<file path="config.mk">
export PLATFORM = ihp-sg13g2
export DESIGN_NAME = mas_mul_core
export DESIGN_NICKNAME = d
export VERILOG_FILES = /design/src/rtl/mas_mul_pkg.sv /design/src/rtl/mas_mul_step.sv /design/src/rtl/mas_mul_core.sv
export SDC_FILE = /design/constraint.sdc
export NUM_CORES = 1
export LEC_CHECK = 0
export BUFFER_PORTS_ARGS = -buffer_cell sg13g2_buf_1
export CAP_MARGIN = 15
export CORE_MARGIN = 17
export CORE_UTILIZATION = 38
export DETAILED_ROUTE_END_ITERATION = 10
export PLACE_DENSITY_LB_ADDON = 0.08
export SLEW_MARGIN = 30
export SYNTH_ARGS = -nofsm -noshare
export SYNTH_HDL_FRONTEND = slang
export SYNTH_SLANG_ARGS = --single-unit
</file>
<file path="constraint.sdc">
create_clock -name clk -period 6.5 [get_ports clk]
set_input_delay 0.325 -clock clk [delete_from_list [all_inputs] [get_ports clk]]
set_output_delay 0.325 -clock clk [all_outputs]
set_load 0.1 [all_outputs]
</file>
<file path="src/rtl/mas_mul_pkg.sv">
// Shared widths, state encoding and counter sizing for the shift-add multiplier.
package mas_mul_pkg;
  localparam int OP_W_DEF  = 32;
  localparam int RES_W_DEF = 2 * OP_W_DEF;
  localparam int CNT_W_DEF = $clog2(OP_W_DEF) + 1;

  typedef enum logic [1:0] {
    ST_IDLE = 2'd0,
    ST_CALC = 2'd1,
    ST_DONE = 2'd2
  } state_t;

  // One extra bit so the step counter can reach OP_W without wrapping.
  function automatic int cnt_width(input int op_w);
    return $clog2(op_w) + 1;
  endfunction
endpackage

</file>
<file path="src/rtl/mas_mul_step.sv">
// One radix-2 shift-add step: conditionally adds mcand<<cnt into acc, shifts mplier right.
// Purely combinational; the caller owns all state.
module mas_mul_step
  import mas_mul_pkg::*;
#(
  parameter int OP_W  = OP_W_DEF,
  parameter int RES_W = 2 * OP_W,
  parameter int CNT_W = cnt_width(OP_W)
) (
  input  logic [RES_W-1:0] i_acc,
  input  logic [OP_W-1:0]  i_mcand,
  input  logic [OP_W-1:0]  i_mplier,
  input  logic [CNT_W-1:0] i_cnt,
  output logic [RES_W-1:0] o_acc,
  output logic [OP_W-1:0]  o_mplier
);
  logic [RES_W-1:0] w_mcand_ext;
  logic [RES_W-1:0] w_addend;

  assign w_mcand_ext = {{(RES_W-OP_W){1'b0}}, i_mcand};
  assign w_addend    = w_mcand_ext << i_cnt;
  assign o_acc       = i_mplier[0] ? (i_acc + w_addend) : i_acc;
  assign o_mplier    = i_mplier >> 1;
endmodule

</file>
<file path="src/rtl/mas_mul_core.sv">
// Sequential unsigned multiplier: accepts in IDLE, runs OP_W shift-add steps, holds result in DONE.
// Latency OP_W cycles; result held until out_ready, no new operands accepted until then.
module mas_mul_core
  import mas_mul_pkg::*;
#(
  parameter  int OP_W  = OP_W_DEF,
  localparam int RES_W = 2 * OP_W
) (
  input  logic             clk,
  input  logic             rst,
  input  logic             in_valid,
  output logic             in_ready,
  input  logic [OP_W-1:0]  in1,
  input  logic [OP_W-1:0]  in2,
  output logic             out_valid,
  input  logic             out_ready,
  output logic [RES_W-1:0] res
);
  localparam int CNT_W = cnt_width(OP_W);
  localparam logic [CNT_W-1:0] LAST_CNT = CNT_W'(OP_W - 1);

  state_t           r_state;
  logic [OP_W-1:0]  r_mcand;
  logic [OP_W-1:0]  r_mplier;
  logic [RES_W-1:0] r_acc;
  logic [RES_W-1:0] r_res;
  logic [CNT_W-1:0] r_cnt;
  logic             r_in_ready;
  logic             r_out_valid;

  logic [RES_W-1:0] w_acc_nxt;
  logic [OP_W-1:0]  w_mplier_nxt;

  mas_mul_step #(
    .OP_W  (OP_W),
    .RES_W (RES_W),
    .CNT_W (CNT_W)
  ) u_step (
    .i_acc    (r_acc),
    .i_mcand  (r_mcand),
    .i_mplier (r_mplier),
    .i_cnt    (r_cnt),
    .o_acc    (w_acc_nxt),
    .o_mplier (w_mplier_nxt)
  );

  always_ff @(posedge clk) begin
    if (rst) begin
      r_state     <= ST_IDLE;
      r_mcand     <= '0;
      r_mplier    <= '0;
      r_acc       <= '0;
      r_res       <= '0;
      r_cnt       <= '0;
      r_in_ready  <= 1'b1;
      r_out_valid <= 1'b0;
    end else begin
      case (r_state)
        ST_IDLE: begin
          if (in_valid) begin
            r_mcand    <= in1;
            r_mplier   <= in2;
            r_acc      <= '0;
            r_cnt      <= '0;
            r_state    <= ST_CALC;
            r_in_ready <= 1'b0;
          end
        end
        ST_CALC: begin
          r_acc    <= w_acc_nxt;
          r_mplier <= w_mplier_nxt;
          r_cnt    <= r_cnt + CNT_W'(1);
          // Fixed step count: no early exit even when mplier runs out of ones.
          if (r_cnt == LAST_CNT) begin
            r_res       <= w_acc_nxt;
            r_state     <= ST_DONE;
            r_out_valid <= 1'b1;
          end
        end
        ST_DONE: begin
          if (out_ready) begin
            r_state     <= ST_IDLE;
            r_out_valid <= 1'b0;
            r_in_ready  <= 1'b1;
          end
        end
        default: begin
          r_state     <= ST_IDLE;
          r_in_ready  <= 1'b1;
          r_out_valid <= 1'b0;
        end
      endcase
    end
  end

  assign in_ready  = r_in_ready;
  assign out_valid = r_out_valid;
  assign res       = r_res;
endmodule

</file>
* Word-level counts from Yosys, hierarchy flattened
Cells that the tools add are included.
** Word-level totals
- Register bits after elaboration :: 202
- Bits of input ports :: 68
- Logic and storage cells :: 44
** Operators by class
- Add/sub/neg operators :: 2
- Eq/ne operators :: 6
- Shift-type cells :: 1
- Multiplexer cells :: 17
- Bitwise logic cells :: 2
- Reductions and logical operators :: 8
** Operators by type and width (count)
- 64-bit two-way mux :: 2
- 64-bit one-hot mux with 2 select lines :: 1
- 64-bit adder :: 1
- 32-bit one-hot mux with 2 select lines :: 1
- 32-bit by 6-bit << shifter with 64-bit output :: 1
- 32-bit two-way mux :: 1
- 6-bit one-hot mux with 2 select lines :: 1
- 3-bit AND reduction :: 3
- 6-bit by 1-bit adder with 6-bit output, second input constant :: 1
- 6-bit by 5-bit == test with 1-bit output, second input constant :: 1
- 2-bit two-way mux :: 3
- 6-bit two-way mux :: 1
- 2-bit != test, second input constant :: 3
- 1-bit one-hot mux with 3 select lines :: 2
- 2-bit one-hot mux with 3 select lines :: 1
- 2-bit AND reduction :: 3
- 1-bit two-way mux :: 4
- 2-bit by 1-bit == test with 1-bit output, second input constant :: 1
- 2-bit == test, second input constant :: 1
- 2-bit zero test :: 1
- 1-bit inverter :: 2
- 2-bit nonzero test :: 1

* Depth between registers and ports, before layout
- Word-level depth :: 4
- Gate-level depth with buffers :: 28
- Mapped depth without buffers :: 20

* Cells and area by module
From an unflattened synthesis, not the netlist that was laid out.
** Second synthesis, totals
- Cell total of the unflattened synthesis :: 2166
- Area total of the unflattened synthesis :: 30794.5 um^2
** By module, submodules not included
- mas_mul_core :: times used 1, cells an instance 868, area each 16782.5 um^2, seq. area each 9895.7 um^2
- mas_mul_step :: times used 1, cells an instance 1298, area each 14012.0 um^2, seq. area each 0.0 um^2

* Least setup slack after synthesis
OpenSTA, ideal clock, no wires.
- Path kind :: register to register
- Start point :: reg r_cnt[1]
- End point :: reg r_acc[52]
- Library setup time :: 0.119 ns
- Arrival :: 3.036 ns
- Required time :: 6.381 ns
- Setup slack :: 3.345 ns
- Cell stages (with the launch flop) :: 26
- Path buffers :: 6
- Period minus slack after synthesis :: 3.155 ns
- Cells stage by stage :: dfrbpq_1 buf_16 buf_16 mux2_1 mux4_1 buf_4 mux2_1 buf_2 a221oi_1 buf_2 nand2_1 a221oi_1 nor3_1 or4_1 buf_2 a21oi_1 and2_1 a22oi_1 a221oi_1 nor3_1 o21ai_1 a21o_1 xor2_1 nand2_1 a21o_1 a21o_1
** Between the ends
- Word-level cells in the longest chain between the ends :: 4
** Ends and longest elaborated chain
- from (decl) :: line mas_mul_core.sv:27 : logic [CNT_W-1:0] r_cnt;
- from (signal assigned) :: line mas_mul_core.sv:72 : r_cnt <= r_cnt + CNT_W'(1);
- 32-bit by 6-bit << shifter with 64-bit output :: line mas_mul_step.sv:21 : assign w_addend = w_mcand_ext << i_cnt;
- 64-bit adder :: line mas_mul_step.sv:22 : assign o_acc = i_mplier[0] ? (i_acc + w_addend) : i_acc;
- 64-bit two-way mux :: line mas_mul_step.sv:22
- 64-bit one-hot mux with 2 select lines :: line mas_mul_core.sv:58 : case (r_state)
- to (signal assigned) :: line mas_mul_core.sv:70 : r_acc <= w_acc_nxt;
- to (decl) :: line mas_mul_core.sv:25 : logic [RES_W-1:0] r_acc;
Every way passes these cells.
A chain may end at the register's enable or synchronous reset.

* Worst setup path in the final report
- Start point :: reg r_cnt[1]
- End point :: reg r_res[53] (netlist: res[53])
** Between the ends
- Word-level cells in the longest chain between the ends :: 3
- Elaborated cells on any way between the ends :: 5
** Ends and longest elaborated chain
- 32-bit by 6-bit << shifter with 64-bit output :: line mas_mul_step.sv:21
- 64-bit adder :: line mas_mul_step.sv:22
- 64-bit two-way mux :: line mas_mul_step.sv:22
- to (signal assigned) :: line mas_mul_core.sv:75 : r_res <= w_acc_nxt;
- to (decl) :: line mas_mul_core.sv:26 : logic [RES_W-1:0] r_res;
Several ways; a longest one is shown, not always the timed one.

==> flow_summary_export.csv <==
group,metric,value,unit
setup_path,endpoint,"res[53]",
route,finalWirelength,87.6,mm
setup_path,crit_buf_inv,4,
sta,finalHoldViolCount,0,
setup_path,slowest_stage,"a221oi_1",
sta,slew_headroom,70.4,%
power_and_ir_drop,p_per_area,93.8,nW/um^2
route,drc,0,
power_and_ir_drop,p_leak,3320,nW
die,start_util,38.4,%
setup_path,startpoint_type,"flop",
setup_path,critPathLaunch,"r_cnt[1]",
setup_path,cp.depth,24,
sta,rsz0062_at_grt,"no",
clock_tree,numCtsBuffers,31,
die,fp.dieH,331,um
setup_path,path_cells,"buf_1, buf_1, buf_1, buf_1, mux4_1, a221oi_1, nor2_1, a221oi_1, nor2_1, a221oi_1, a21o_2, nand3b_1, a221oi_1, and2_1, a22oi_1, a221oi_1, nor3_1, o21ai_1, a21o_1, a21oi_2, nand4_1, o21ai_1, mux2_1, nor3_1",
logic_synthesis,syn_area_per_cell,13.6,um^2
clock_tree,path_clk_slew,0.03,ns
placement,dpl.hpwl,71.7,mm
setup_path,reg2regPathDepth,24,
die,io_pins,134,
clock_tree,cts_tree,"built",
sta,max_freq,213,MHz
placement,gp_congestion,0.550,
logic_synthesis,synth.cell_area,33600,um^2
power_and_ir_drop,peakVddDrop,3870,uV
route,wl_per_cell,32.1,um
clock_tree,postCtsHoldBufs,0,
sta,finalCriticalPeriod,4.70,ns
logic_synthesis,yosys.area.top_type_share,29.5,%
setup_path,crit_type,"flop to flop",
logic_synthesis,yosysWarnings,1,
setup_path,reg2reg_from,"r_cnt[1]",
global_route,grt_max_degree,9,
logic_synthesis,seq_area_frac_synth,29.5,%
route,num_vias,17683,
logic_synthesis,synthTopCellsByArea,"dfrbpq_1, mux4_1, a21oi_1",
layout,fillers,5676,
logic_synthesis,synth_flop_cell,"dfrbpq_1",
power_and_ir_drop,finalPower,3.37,mW
sta,drv_slew,0,
route,detail-route-antenna-nets,0,
die,die_x,331,um
route,drtPass1Iterations,5,
layout,area_growth,6.95,%
global_route,grt_use_total,10.2,%
route,wl_metal4,4.31,mm
logic_synthesis,synth_cell_types,44,
sta,tightest_slew,0.743,ns
die,dieArea,110000,um^2
clock_tree,root_buffer,"buf_16",
route,wl_metal2,44.0,mm
global_route,grt_pass1_vias,17843,
setup_path,crit_arrival,4.83,ns
route,drt_iter0_markers,1090,
layout,drive_gt1_share,2.49,%
setup_path,reg2reg_slack,1.80,ns
setup_path,slowest_delay,0.40,ns
logic_synthesis,synth_common_cells,"nor2_1, nand2_1, a21oi_1",
run,cap_violations,0,
logic_synthesis,synthCells,2466,
route,vias_per_cell,6.48,
setup_path,crit_top_cell,"a221oi_1",
sta,tns,0,ns
setup_path,cp-end-kind,"flop",
layout,stdcell_count,2730,
clock_tree,clock_latency,0.27,ns
placement,dp.cells,2696,
setup_path,path_delay_family,"compound AO/OA/AOI/OAI gates",
logic_synthesis,synth_top_cell_by_area,"dfrbpq_1",
setup_path,reg2reg_to,"res[53]",
setup_path,critical_path_required,6.63,ns
clock_tree,clk_path_buf_depth,3,
die,core-area,87500,um^2
clock_tree,postCtsSetupBuffers,0,
sta,layout_setup_ws,1.80,ns
placement,dpl_worst_slack,1.88,ns
global_route,grt_pass1_wl,131,mm
logic_synthesis,yosysMostFrequentCell,"nor2_1",
setup_path,critPathMaxFanout,8,
die,taps,0,
placement,port_buffers,133,
sta,drv_fanout,0,
clock_tree,htreeDepth,2,
global_route,grt-ovfl-total,0,
layout,nets,2797,
route,wl_metal3,39.2,mm
clock_tree,post_cts_resized,0,
die,num_rows,78,
logic_synthesis,ys_ff_latch,202,
global_route,grt_antenna_before_repair,0,
sta,setup_viol,0,
outcome,outcome,"completed",
sta,period_share,72.3,%
hold_path,hp-class,"input pin to flop",
layout,diodes,0,
sta,clock_skew,0.0183,ns
clock_tree,cts.sinks,202,
[registers in the layout (all words and copies together), names as in the netlist]
register / count
r_cnt: 6
r_mplier: 32
r_state: 2
in_ready: 1
r_mcand: 32
res: 64
out_valid: 1
r_acc: 64
[through the flow]
step                hold slack (ns)  utilization, %  area, um^2
finish                        0.225            41.1       35900
CTS                           0.173            41.1       35900
global route                  0.177            41.1       35900
global placement              0.291            39.3       34400
detailed placement            0.296            39.3       34400
floorplan                     0.284               -       35000
[cell usage in the layout, fill, tap and decap left out, drive strengths merged, types with 23 or more instances in the layout]
| cell | instances |
|---|---|
| nor3 | 67 |
| mux4 | 64 |
| nand3 | 80 |
| nand2b | 33 |
| a22oi | 84 |
| a21o | 50 |
| a21oi | 250 |
| nand4 | 29 |
| nor2 | 298 |
| and3 | 27 |
| inv | 105 |
| tiehi | 202 |
| a221oi | 44 |
| buf | 384 |
| and2 | 58 |
| o21ai | 140 |
| nor2b | 38 |
| mux2 | 68 |
| nand3b | 23 |
| xnor2 | 116 |
| nand2 | 292 |
| dfrbpq | 202 |
[report_power, final]
part / internal, mW / switching (mW)
Combinational: 0.171 / 0.274
Clock: 0.760 / 0.408
Sequential: 1.73 / 0.0257
[cell families (layout without fill, tap and decap cells)]
group | Yosys count | in the layout | share of synthesized area (%)
and+or+nand+nor | 1003 | 1003 | 25.3
DFF | 202 | 202 | 29.5
other | 1 | 202 | 0.0216
xor gates and xnor gates | 134 | 134 | 5.79
buffers and inverters | 426 | 489 | 11.3
muxes | 132 | 132 | 11.0
AOI/OAI and AO/OA | 568 | 568 | 17.2
[worst min path at each step]
stage	from	endpoint	cells past startpoint
after floorplan	r_mplier[1]	r_mplier[1]	2
after global placement	out_valid	out_valid	2
after detailed placement	r_mplier[6]	r_mplier[6]	2
after CTS	in1[0]	r_mcand[0]	3
after global routing	in1[8]	r_mcand[8]	3
final	in1[0]	r_mcand[0]	3
[routing by layer]
| metal | global-route usage, % | part of all wire (%) | vias to the layer above |
|---|---|---|---|
| Metal5 | 0.0369 | 0.11 | - |
| Metal4 | 0.461 | 4.9 | 8 |
| Metal3 | 16.5 | 45 | 552 |
| Metal2 | 24.6 | 50 | 8160 |
| Metal1 | - | - | 8963 |
[final cells by class]
| cell class | instances | area [um^2] | share of cell area, % |
|---|---|---|---|
| multi-input combinational | 1837 | 19900 | 55.4 |
| sequential | 202 | 9900 | 27.6 |
| timing repair buffer | 350 | 2540 | 7.08 |
| clock buffer | 34 | 1540 | 4.29 |
| tie | 202 | 1470 | 4.08 |
| inverter | 105 | 584 | 1.63 |
[worst register-to-register path: stages (launching register included)]
cell and delay [ns]:
dfrbpq_1 0.25, buf_1 0.27, buf_1 0.22, buf_1 0.20, buf_1 0.25, mux4_1 0.21
a221oi_1 0.32, nor2_1 0.13, a221oi_1 0.40, nor2_1 0.15, a221oi_1 0.15, a21o_2 0.16
nand3b_1 0.12, a221oi_1 0.29, and2_1 0.17, a22oi_1 0.08, a221oi_1 0.27, nor3_1 0.08
o21ai_1 0.19, a21o_1 0.21, a21oi_2 0.10, nand4_1 0.08, o21ai_1 0.06, mux2_1 0.12
nor3_1 0.09
(Power assumes the default switching activity.)
